$ cat src/rtl/bin_to_bcd_decimal.sv
// bin_to_bcd_decimal: sequential binary-to-BCD converter (shift-add-3, one
// input bit per clock) with a registered one-hot decimal decode per digit.
// Optional build macro: LEADING_ZERO_BLANK_EN blanks the decode of leading
// zero digits above digit 0.
//
// state | meaning
// ------+-------------------------------------------------------------
// IDLE  | waiting for start; result registers hold the last result
// CONV  | one shift-add-3 step per clock, counter runs BIN_W down to 0

module bin_to_bcd_decimal #(
   parameter int BIN_W  = 8,
   parameter int DIGITS = 3
) (
   input  logic                  clk,
   input  logic                  rst,
   input  logic                  start,
   input  logic [BIN_W-1:0]      bin_in,
   output logic                  busy,
   output logic                  done,
   output logic                  overflow,
   output logic [4*DIGITS-1:0]   bcd_out,
   output logic [10*DIGITS-1:0]  dec_out
);

   localparam int CNT_W = $clog2(BIN_W + 1);
   localparam int ACC_W = 4 * DIGITS;

   // decode of an all-zero result, used as the reset value of dec_out
`ifdef LEADING_ZERO_BLANK_EN
   localparam logic [10*DIGITS-1:0] DEC_ZERO = (10*DIGITS)'(1);
`else
   localparam logic [10*DIGITS-1:0] DEC_ZERO = {DIGITS{10'd1}};
`endif

   typedef enum logic {IDLE, CONV} state_t;

   state_t              state, state_nxt;
   logic [BIN_W-1:0]    bin_sr;
   logic [ACC_W-1:0]    acc;
   logic                ovf_trk;
   logic [CNT_W-1:0]    cnt;

   logic [ACC_W-1:0]    acc_adj;
   logic [ACC_W-1:0]    acc_shift;
   logic                shift_out;
   logic                last;
   logic                ovf_fin;
   logic [ACC_W-1:0]    res_bcd;
   logic [10*DIGITS-1:0] res_dec;
   logic [3:0]          dig;
   logic                hi_zero;
   logic                blank;

   assign busy = (state == CONV);
   assign last = (state == CONV) && (cnt == CNT_W'(1));

   // add 3 to every digit >= 5, then shift the next binary bit into the units
   always_comb begin
      acc_adj = acc;
      for (int i = 0; i < DIGITS; i++) begin
         if (acc[4*i +: 4] >= 4'd5)
            acc_adj[4*i +: 4] = acc[4*i +: 4] + 4'd3;
      end
      {shift_out, acc_shift} = {acc_adj, bin_sr[BIN_W-1]};
   end

   // final result: saturate to all 9s if anything ever left the top digit
   always_comb begin
      ovf_fin = ovf_trk | shift_out;
      res_bcd = ovf_fin ? {DIGITS{4'h9}} : acc_shift;
   end

   // one-hot decode per digit, walking from the top digit down so leading zeros are known
   always_comb begin
      res_dec = '0;
      hi_zero = 1'b1;
      dig     = 4'd0;
      blank   = 1'b0;
      for (int i = DIGITS - 1; i >= 0; i--) begin
         dig     = res_bcd[4*i +: 4];
         hi_zero = hi_zero && (dig == 4'd0);
`ifdef LEADING_ZERO_BLANK_EN
         blank   = hi_zero && (i != 0);
`else
         blank   = 1'b0;
`endif
         // codes 10..15 shift the one out of the field and decode to all zeros
         if (!blank)
            res_dec[10*i +: 10] = 10'd1 << dig;
      end
   end

   // state register
   always_ff @(posedge clk or posedge rst) begin
      if (rst) state <= IDLE;
      else     state <= state_nxt;
   end

   // next-state logic
   always_comb begin
      state_nxt = state;
      case (state)
         IDLE:    if (start) state_nxt = CONV;
         CONV:    if (cnt == CNT_W'(1)) state_nxt = IDLE;
         default: state_nxt = IDLE;
      endcase
   end

   // operand capture and shift-add-3 datapath
   always_ff @(posedge clk or posedge rst) begin
      if (rst) begin
         bin_sr  <= '0;
         acc     <= '0;
         ovf_trk <= 1'b0;
         cnt     <= '0;
      end else if (state == IDLE) begin
         if (start) begin
            bin_sr  <= bin_in;
            acc     <= '0;
            ovf_trk <= 1'b0;
            cnt     <= CNT_W'(BIN_W);
         end
      end else begin
         bin_sr  <= bin_sr << 1;
         acc     <= acc_shift;
         ovf_trk <= ovf_fin;
         cnt     <= cnt - CNT_W'(1);
      end
   end

   // result registers load only on the final conversion edge
   always_ff @(posedge clk or posedge rst) begin
      if (rst) begin
         done     <= 1'b0;
         overflow <= 1'b0;
         bcd_out  <= '0;
         dec_out  <= DEC_ZERO;
      end else begin
         done <= last;
         if (last) begin
            overflow <= ovf_fin;
            bcd_out  <= res_bcd;
            dec_out  <= res_dec;
         end
      end
   end

endmodule

$ cat config.mk
export PLATFORM = ihp-sg13g2
export DESIGN_NAME = bin_to_bcd_decimal
export DESIGN_NICKNAME = d
export VERILOG_FILES = /design/src/rtl/bin_to_bcd_decimal.sv
export SDC_FILE = /design/constraint.sdc
export NUM_CORES = 1
export LEC_CHECK = 0
export ABC_AREA = 1
export BUFFER_PORTS_ARGS = -buffer_cell sg13g2_buf_2
export CORE_MARGIN = 20
export CORE_UTILIZATION = 35
export CTS_BUF_LIST = sg13g2_buf_2
export CTS_CLUSTER_SIZE = 8
export DETAILED_ROUTE_END_ITERATION = 6
export GPL_TIMING_DRIVEN = 0
export PLACE_DENSITY = 0.65
export SETUP_SLACK_MARGIN = 0.15
export SKIP_CTS_REPAIR_TIMING = 1
export SKIP_LAST_GASP = 1
export SLEW_MARGIN = 20
export SYNTH_ARGS = -nofsm -noshare
export SYNTH_HDL_FRONTEND = slang
export SYNTH_SLANG_ARGS = --single-unit
$ cat constraint.sdc
create_clock -name clk -period 1.7 [get_ports clk]
set_clock_uncertainty 0.2 [all_clocks]
set_input_delay 0.085 -clock clk [delete_from_list [all_inputs] [get_ports clk]]
set_output_delay 0.085 -clock clk [all_outputs]
set_load 0.1 [all_outputs]
==> results of run 1 <==
==> critical path: stages (launching register included) <==
cell,delay [ns]
sg13g2_dfrbpq_2,0.22
sg13g2_inv_2,0.04
sg13g2_nand2_1,0.07
sg13g2_nand2_2,0.07
sg13g2_nand2_1,0.04
sg13g2_nand3_1,0.11
sg13g2_buf_4,0.11
sg13g2_buf_4,0.10
sg13g2_nor2_2,0.07
sg13g2_nand2_1,0.09
sg13g2_nor2_1,0.08
sg13g2_nand2_1,0.06
sg13g2_nand2_1,0.05
==> synthesized netlist by cell type <==
cell	count	area (um2)
sg13g2_nor3_2	1	16.33
sg13g2_dfrbpq_1	70	3429
sg13g2_nand2_1	115	834.6
sg13g2_nand2_2	4	43.55
sg13g2_nor2_2	9	97.98
sg13g2_buf_4	1	14.52
sg13g2_xnor2_1	1	14.52
sg13g2_or2_1	1	9.072
sg13g2_nand2b_1	1	9.072
sg13g2_nor2b_2	1	12.70
sg13g2_nor3_1	6	54.43
sg13g2_nand3b_1	1	12.70
sg13g2_a21o_1	4	50.80
sg13g2_buf_1	8	58.06
sg13g2_nand3_1	21	190.5
sg13g2_o21ai_1	39	353.8
sg13g2_nor2b_1	7	63.50
sg13g2_inv_2	4	29.03
sg13g2_inv_1	37	201.4
sg13g2_a22oi_1	6	65.09
sg13g2_a21oi_1	8	72.58
sg13g2_mux2_1	2	36.29
sg13g2_buf_2	4	36.29
sg13g2_nor2_1	38	275.8
==> layout make-up <==
cell class / instances / area, um2
multi-input combinational: 265 / 2228
fill: 1009 / 9121
buffer: 13 / 114.3
clock buffer: 17 / 154.2
clock inverter: 10 / 54.43
timing repair buffer: 95 / 943.5
sequential: 70 / 3438
inverter: 41 / 232.2
==> cell families (layout without fill, tap and decap cells) <==
family | count (synthesis) | after routing | synth area share
simple gates | 205 | 205 | 0.2709
compound gates | 57 | 57 | 0.09065
xor+xnor | 1 | 1 | 0.002427
buf+inv | 54 | 176 | 0.05672
flops | 70 | 70 | 0.5733
mux | 2 | 2 | 0.006066
==> flip-flops by register name, summed over array words and instances, names as in the netlist <==
register / count
ovf_trk: 1
bcd_out: 12
dec_out: 30
bin_sr: 8
done: 1
acc: 12
overflow: 1
busy: 1
cnt: 4
==> layout by cell type (no fill, tap or decap), types with 6 or more instances in the layout <==
| master | instances |
|---|---|
| sg13g2_nand2_1 | 115 |
| sg13g2_buf_2 | 75 |
| sg13g2_dfrbpq_1 | 65 |
| sg13g2_inv_1 | 46 |
| sg13g2_o21ai_1 | 39 |
| sg13g2_nor2_1 | 37 |
| sg13g2_buf_1 | 31 |
| sg13g2_nand3_1 | 21 |
| sg13g2_dlygate4sd3_1 | 12 |
| sg13g2_nor2_2 | 10 |
| sg13g2_a21oi_1 | 8 |
| sg13g2_buf_4 | 6 |
| sg13g2_nor2b_1 | 6 |
| sg13g2_a22oi_1 | 6 |
==> final timing paths <==
path                       cells past startpoint  startpoint           to
hold / removal                                 2  dec_out[7]   dec_out[7]
setup / recovery                              12      acc[8]  dec_out[18]
min in group asynchronous                      4         rst   dec_out[8]
setup reg to reg                              12      acc[8]  dec_out[18]
max in group asynchronous                      6         rst    bin_sr[1]
hold reg to reg                                2  dec_out[7]   dec_out[7]
==> report_power, final <==
part | total [W] | switching, W | internal, W
Sequential | 0.00330 | 0.000244 | 0.00306
Clock | 0.000590 | 0.000377 | 0.000212
Combinational | 0.00301 | 0.00222 | 0.000783
Total | 0.00690 | 0.00284 | 0.00406
==> metal layers <==
| layer | global-route usage | vias up | routed length (um) |
|---|---|---|---|
| Metal3 | 0.1004 | 47 | 5770 |
| Metal2 | 0.1363 | 1299 | 6165 |
| Metal4 | 0 | 0 | 315 |
| Metal1 | - | 1522 | - |
| Metal5 | 0 | - | 0 |
==> stage by stage <==
stage,instance area (um2),total power [W],utilization
3_5_place_dp,6659,0.006261,0.4089
4_1_cts,6868,0.006839,0.4217
2_1_floorplan,5986,0.005538,-
3_3_place_gp,6485,0.006144,0.3982
6_report,7165,0.006900,0.4400
5_1_grt,7165,0.007256,0.4400
==> results.yml, run 1 <==
outcome:
  outcome: "complete, but fails checks"
  violated_checks: "fanout limit"
cts:
  numCtsBuffers: 17
  clk_latency_ns: 0.33
  tritoncts_num_sinks: 70
  clockRootBuffer: "sg13g2_buf_2"
  tritoncts: "done"
  htreeDepth: 4
  clock_path_buffers: 2
  clkSlewWorstSetupHoldPaths_ns: 0.06
timing:
  unrepaired_setup_endpoints_after_global_routing: "no"
  final_hold_viol_count: 0
  timing_worst_slew_pin_value_ns: 0.2445
  finalWorstPathRequiredPeriod_ns: 1.447
  timing_max_transition_violations_final: 0
  setup_tns_ns: 0
  relSlewSlack: 0.9025
  timing.final.setup_violations: 0
  number_of_max_fanout_violations_in_the_final_report: 1
  fin_crit_sh: 0.8510
  fmax_mhz: 691.2
  finalWorstSetupSlack_ns: 0.2533
  hold_ws_ns: 0.09511
floorplan:
  die_h_um: 170.7
  design.die.area_um2: 29150
  tap_cells: 0
  design.core.area_um2: 16290
  die_wd_um: 170.7
  boundaryPins: 56
  effective_utilization_at_floorplan: 0.3673
  floorplan.rows: 33
finish:
  synthToLayoutAreaGrowth_pct: 19.78
  nNetsFinal: 514
  layout.cells.non_filler: 511
  antenna-diode-count: 0
  drive_gt1_frac: 0.2153
yosys:
  ys.warnings.count: 1
  ys_ff_latch: 70
  synthesis.area_um2: 5982
  synth_nets: 400
  ys_types: 24
  synth_area_per_cell_um2: 15.38
  seq_area_frac_synth: 0.5733
  synthCells: 389
power_and_ir_drop:
  power.leakage_nw: 602.9
  ir_drop_worst_case_vdd_uv: 5495
  power_density_nw_per_um2: 963.1
routing:
  ant_nets: 0
  number_of_drc_markers_in_iteration_0: 91
  remaining_drc_errors: 0
  routedWlPerCell_um: 23.97
  drt-pass1-iter-count: 4
  wl_um: 12250
  route.detailed.vias_per_inst: 5.613
  route.vias.total: 2868
worst_setup_path:
  arrival_ns: 1.46
  worst-path-max-fanout: 8
  setup.worst_path.class: "flop to flop"
  setup.reg_to_reg.worst_slack_ns: 0.25
  endpoint_kind: "flop"
  critPathLaunchType: "flop"
  critPathRequiredTime_ns: 1.71
global_routing:
  antenna_violations_before_repair: 0
  first_pass_grt_wire_length_um: 18910
  number_of_global_route_vias_before_repair: 2929
  grt-ovfl-total: 0
  grt_max_degree: 17
  groute.usage.overall: 0.05823
run:
  cap_viol_max_count: 0
placement:
  dp_hpwl_um: 9367
  io_buffers: 55
  dp_cells: 468
  gpl.final_weighted_congestion: 0.5090
  post-place-ws_ns: -0.06492
hold_path:
  timing.hold.worst.class: "flop to flop"
Note: power is estimated with default switching activity, not from simulation.
==> run 2: changes to the inputs <==
- CTS_BUF_LIST: sg13g2_buf_2 -> sg13g2_buf_8
==> run 2 against run 1 <==
Effect of this change:
- the run still ends with fanout limit unresolved
- clock power up 110%
- first-iteration DRC count down 19%
- non-clock buffer count down 5
- register-to-register slack about the same
- hold slack worse by 0.077 ns
- critical path depth down 2
- highest routed layer unchanged
==> results.yml, run 2 (synthesized netlist as in run 1, its figures left out) <==
routing:
  route.vias.total: 2867
  ant_nets: 0
  metal3RoutedLength_um: 5826
  routedWlPerCell_um: 24.09
  number_of_drc_markers_in_iteration_0: 74
  remaining_drc_errors: 0
  drt-pass1-iter-count: 4
  wl_um: 12190
  metal4_wirelength_um: 114
  route.detailed.vias_per_inst: 5.666
  wl_metal2_um: 6248
floorplan:
  boundaryPins: 56
  die_wd_um: 170.7
  die_h_um: 170.7
  tap_cells: 0
  effective_utilization_at_floorplan: 0.3673
  floorplan.rows: 33
  design.core.area_um2: 16290
  design.die.area_um2: 29150
placement:
  placed_area_um2: 6659
  dp_cells: 468
  io_buffers: 55
  dp_hpwl_um: 9367
  gpl.final_weighted_congestion: 0.5090
timing:
  unrepaired_setup_endpoints_after_global_routing: "yes"
  relSlewSlack: 0.9040
  finalWorstPathRequiredPeriod_ns: 1.450
  timing_max_transition_violations_final: 0
  fin_crit_sh: 0.8531
  number_of_max_fanout_violations_in_the_final_report: 1
  timing.final.setup_violations: 0
  timing_worst_slew_pin_value_ns: 0.2406
  fmax_mhz: 689.5
  hold_ws_ns: 0.01790
  setup_tns_ns: 0
  final_hold_viol_count: 0
power_and_ir_drop:
  share_seq_of_total_power: 0.443
  power_density_nw_per_um2: 1024
  ir_drop_worst_case_vdd_uv: 9568
  power.leakage_nw: 598.7
  power.net_switching_w: 0.002927
  comb_power_share: 0.397
  post-layout-total-power_w: 0.007521
  share_clk_of_total_power: 0.161
  sw_frac_of_total: 0.3892
  cell_internal_pwr_w: 0.004593
worst_setup_path:
  crit_chain: "inv_2 > nor3_2 > nand2_1 > buf_4 > inv_2 > buf_2 > buf_4 > buf_2 > buf_8 > mux2_1"
  crit_slowest_cell: "sg13g2_dfrbpq_2"
  critical_path_buf_inv_count: 7
  worst-path-max-fanout: 8
  arrival_ns: 1.36
  critPathLaunchType: "flop"
  critPathRequiredTime_ns: 1.61
  endpoint_kind: "flop"
  setup.worst_path.class: "flop to flop"
  cpLargestDelayFamily: "buffers and inverters"
  critical-path-max-stage-delay_ns: 0.22
global_routing:
  number_of_global_route_vias_before_repair: 2930
  grt-ovfl-total: 0
  grt_max_degree: 17
  groute.usage.overall: 0.05888
  first_pass_grt_wire_length_um: 18970
  antenna_violations_before_repair: 0
finish:
  area.sequential_um2: 3436
  layout.cells.non_filler: 506
  mostFrequentLayoutCells: "sg13g2_nand2_1, sg13g2_dfrbpq_1, sg13g2_buf_2"
  final_common_cell: "sg13g2_nand2_1"
  design_area_um2: 7347
  number_of_flip_flops_under_the_largest_register_name: 30
  reg.largest.list: "dec_out: 30 flops, acc: 12 flops, bcd_out: 12 flops"
  synthToLayoutAreaGrowth_pct: 22.81
  antenna-diode-count: 0
  multiInputGateArea_um2: 2228
  nFillCells: 996
  nNetsFinal: 509
  drive_gt1_frac: 0.2154
  largest_register: "dec_out"
hold_path:
  timing.hold.worst.class: "primary input to async pin"
outcome:
  violated_checks: "fanout limit"
  outcome: "complete, but fails checks"
cts:
  numCtsBuffers: 17
  clk_latency_ns: 0.23
  clockRootBuffer: "sg13g2_buf_8"
  tritoncts_num_sinks: 70
  tritoncts: "done"
  clock_path_buffers: 2
  htreeDepth: 4
  clkSlewWorstSetupHoldPaths_ns: 0.03
run:
  cap_viol_max_count: 0
-- run 2: cell count changes in the layout (fill, tap and decap cells not counted), sizes merged --
cell         change
dlygate4sd3      -3
buf              -2
-- run 2: path summary, 6_finish.rpt --
check / to / start / slack [ns] / cells after the start
hold reg to reg: dec_out[7] / dec_out[7] / 0.09 / 2
setup reg to reg: bcd_out[9] / busy / 0.25 / 10
min in group clk: dec_out[7] / dec_out[7] / 0.09 / 2
setup / recovery: bcd_out[9] / busy / 0.25 / 10
hold / removal: dec_out[8] / rst / 0.02 / 3
max in group asynchronous: bin_sr[0] / rst / 0.66 / 5
-- run 2: cell type report --
type / instances / area share
clock inverter: 10 / 0.007409
clock buffer: 17 / 0.05458
multi-input combinational: 265 / 0.3033
timing repair buffer: 90 / 0.1198
inverter: 41 / 0.03161
buffer: 13 / 0.01556
sequential: 70 / 0.4678
-- run 2: routing by layer --
layer | global-route usage | vias to the layer above | part of all wire
Metal5 | 0 | - | 0
Metal4 | 0 | 0 | 0.0094
Metal3 | 0.1016 | 31 | 0.48
Metal2 | 0.1377 | 1316 | 0.51
Metal1 | - | 1520 | -
-- run 2: tightest hold or removal path, cell delays in order --
cell,delay [ns]
sg13g2_buf_2,0.06
sg13g2_inv_2,0.04
sg13g2_buf_1,0.13
-- run 2: power by group through the flow --
stage	clock, W	sequential, W	combinational (W)
final	0.00121	0.00333	0.00298
after global routing	0.00129	0.00338	0.00321
after CTS	0.00123	0.00333	0.00293
after detailed placement	0	0.00334	0.00292
after global placement	0	0.00333	0.00281
after floorplan	0	0.00429	0.00125
-- run 2: metrics by stage --
stage          utilization  worst slack [ns]
6_report            0.4511            0.2497
5_1_grt             0.4511            0.1446
4_1_cts             0.4368          -0.08330
3_5_place_dp        0.4089          -0.06492
3_3_place_gp        0.3982            0.2098
2_1_floorplan            -            0.2853
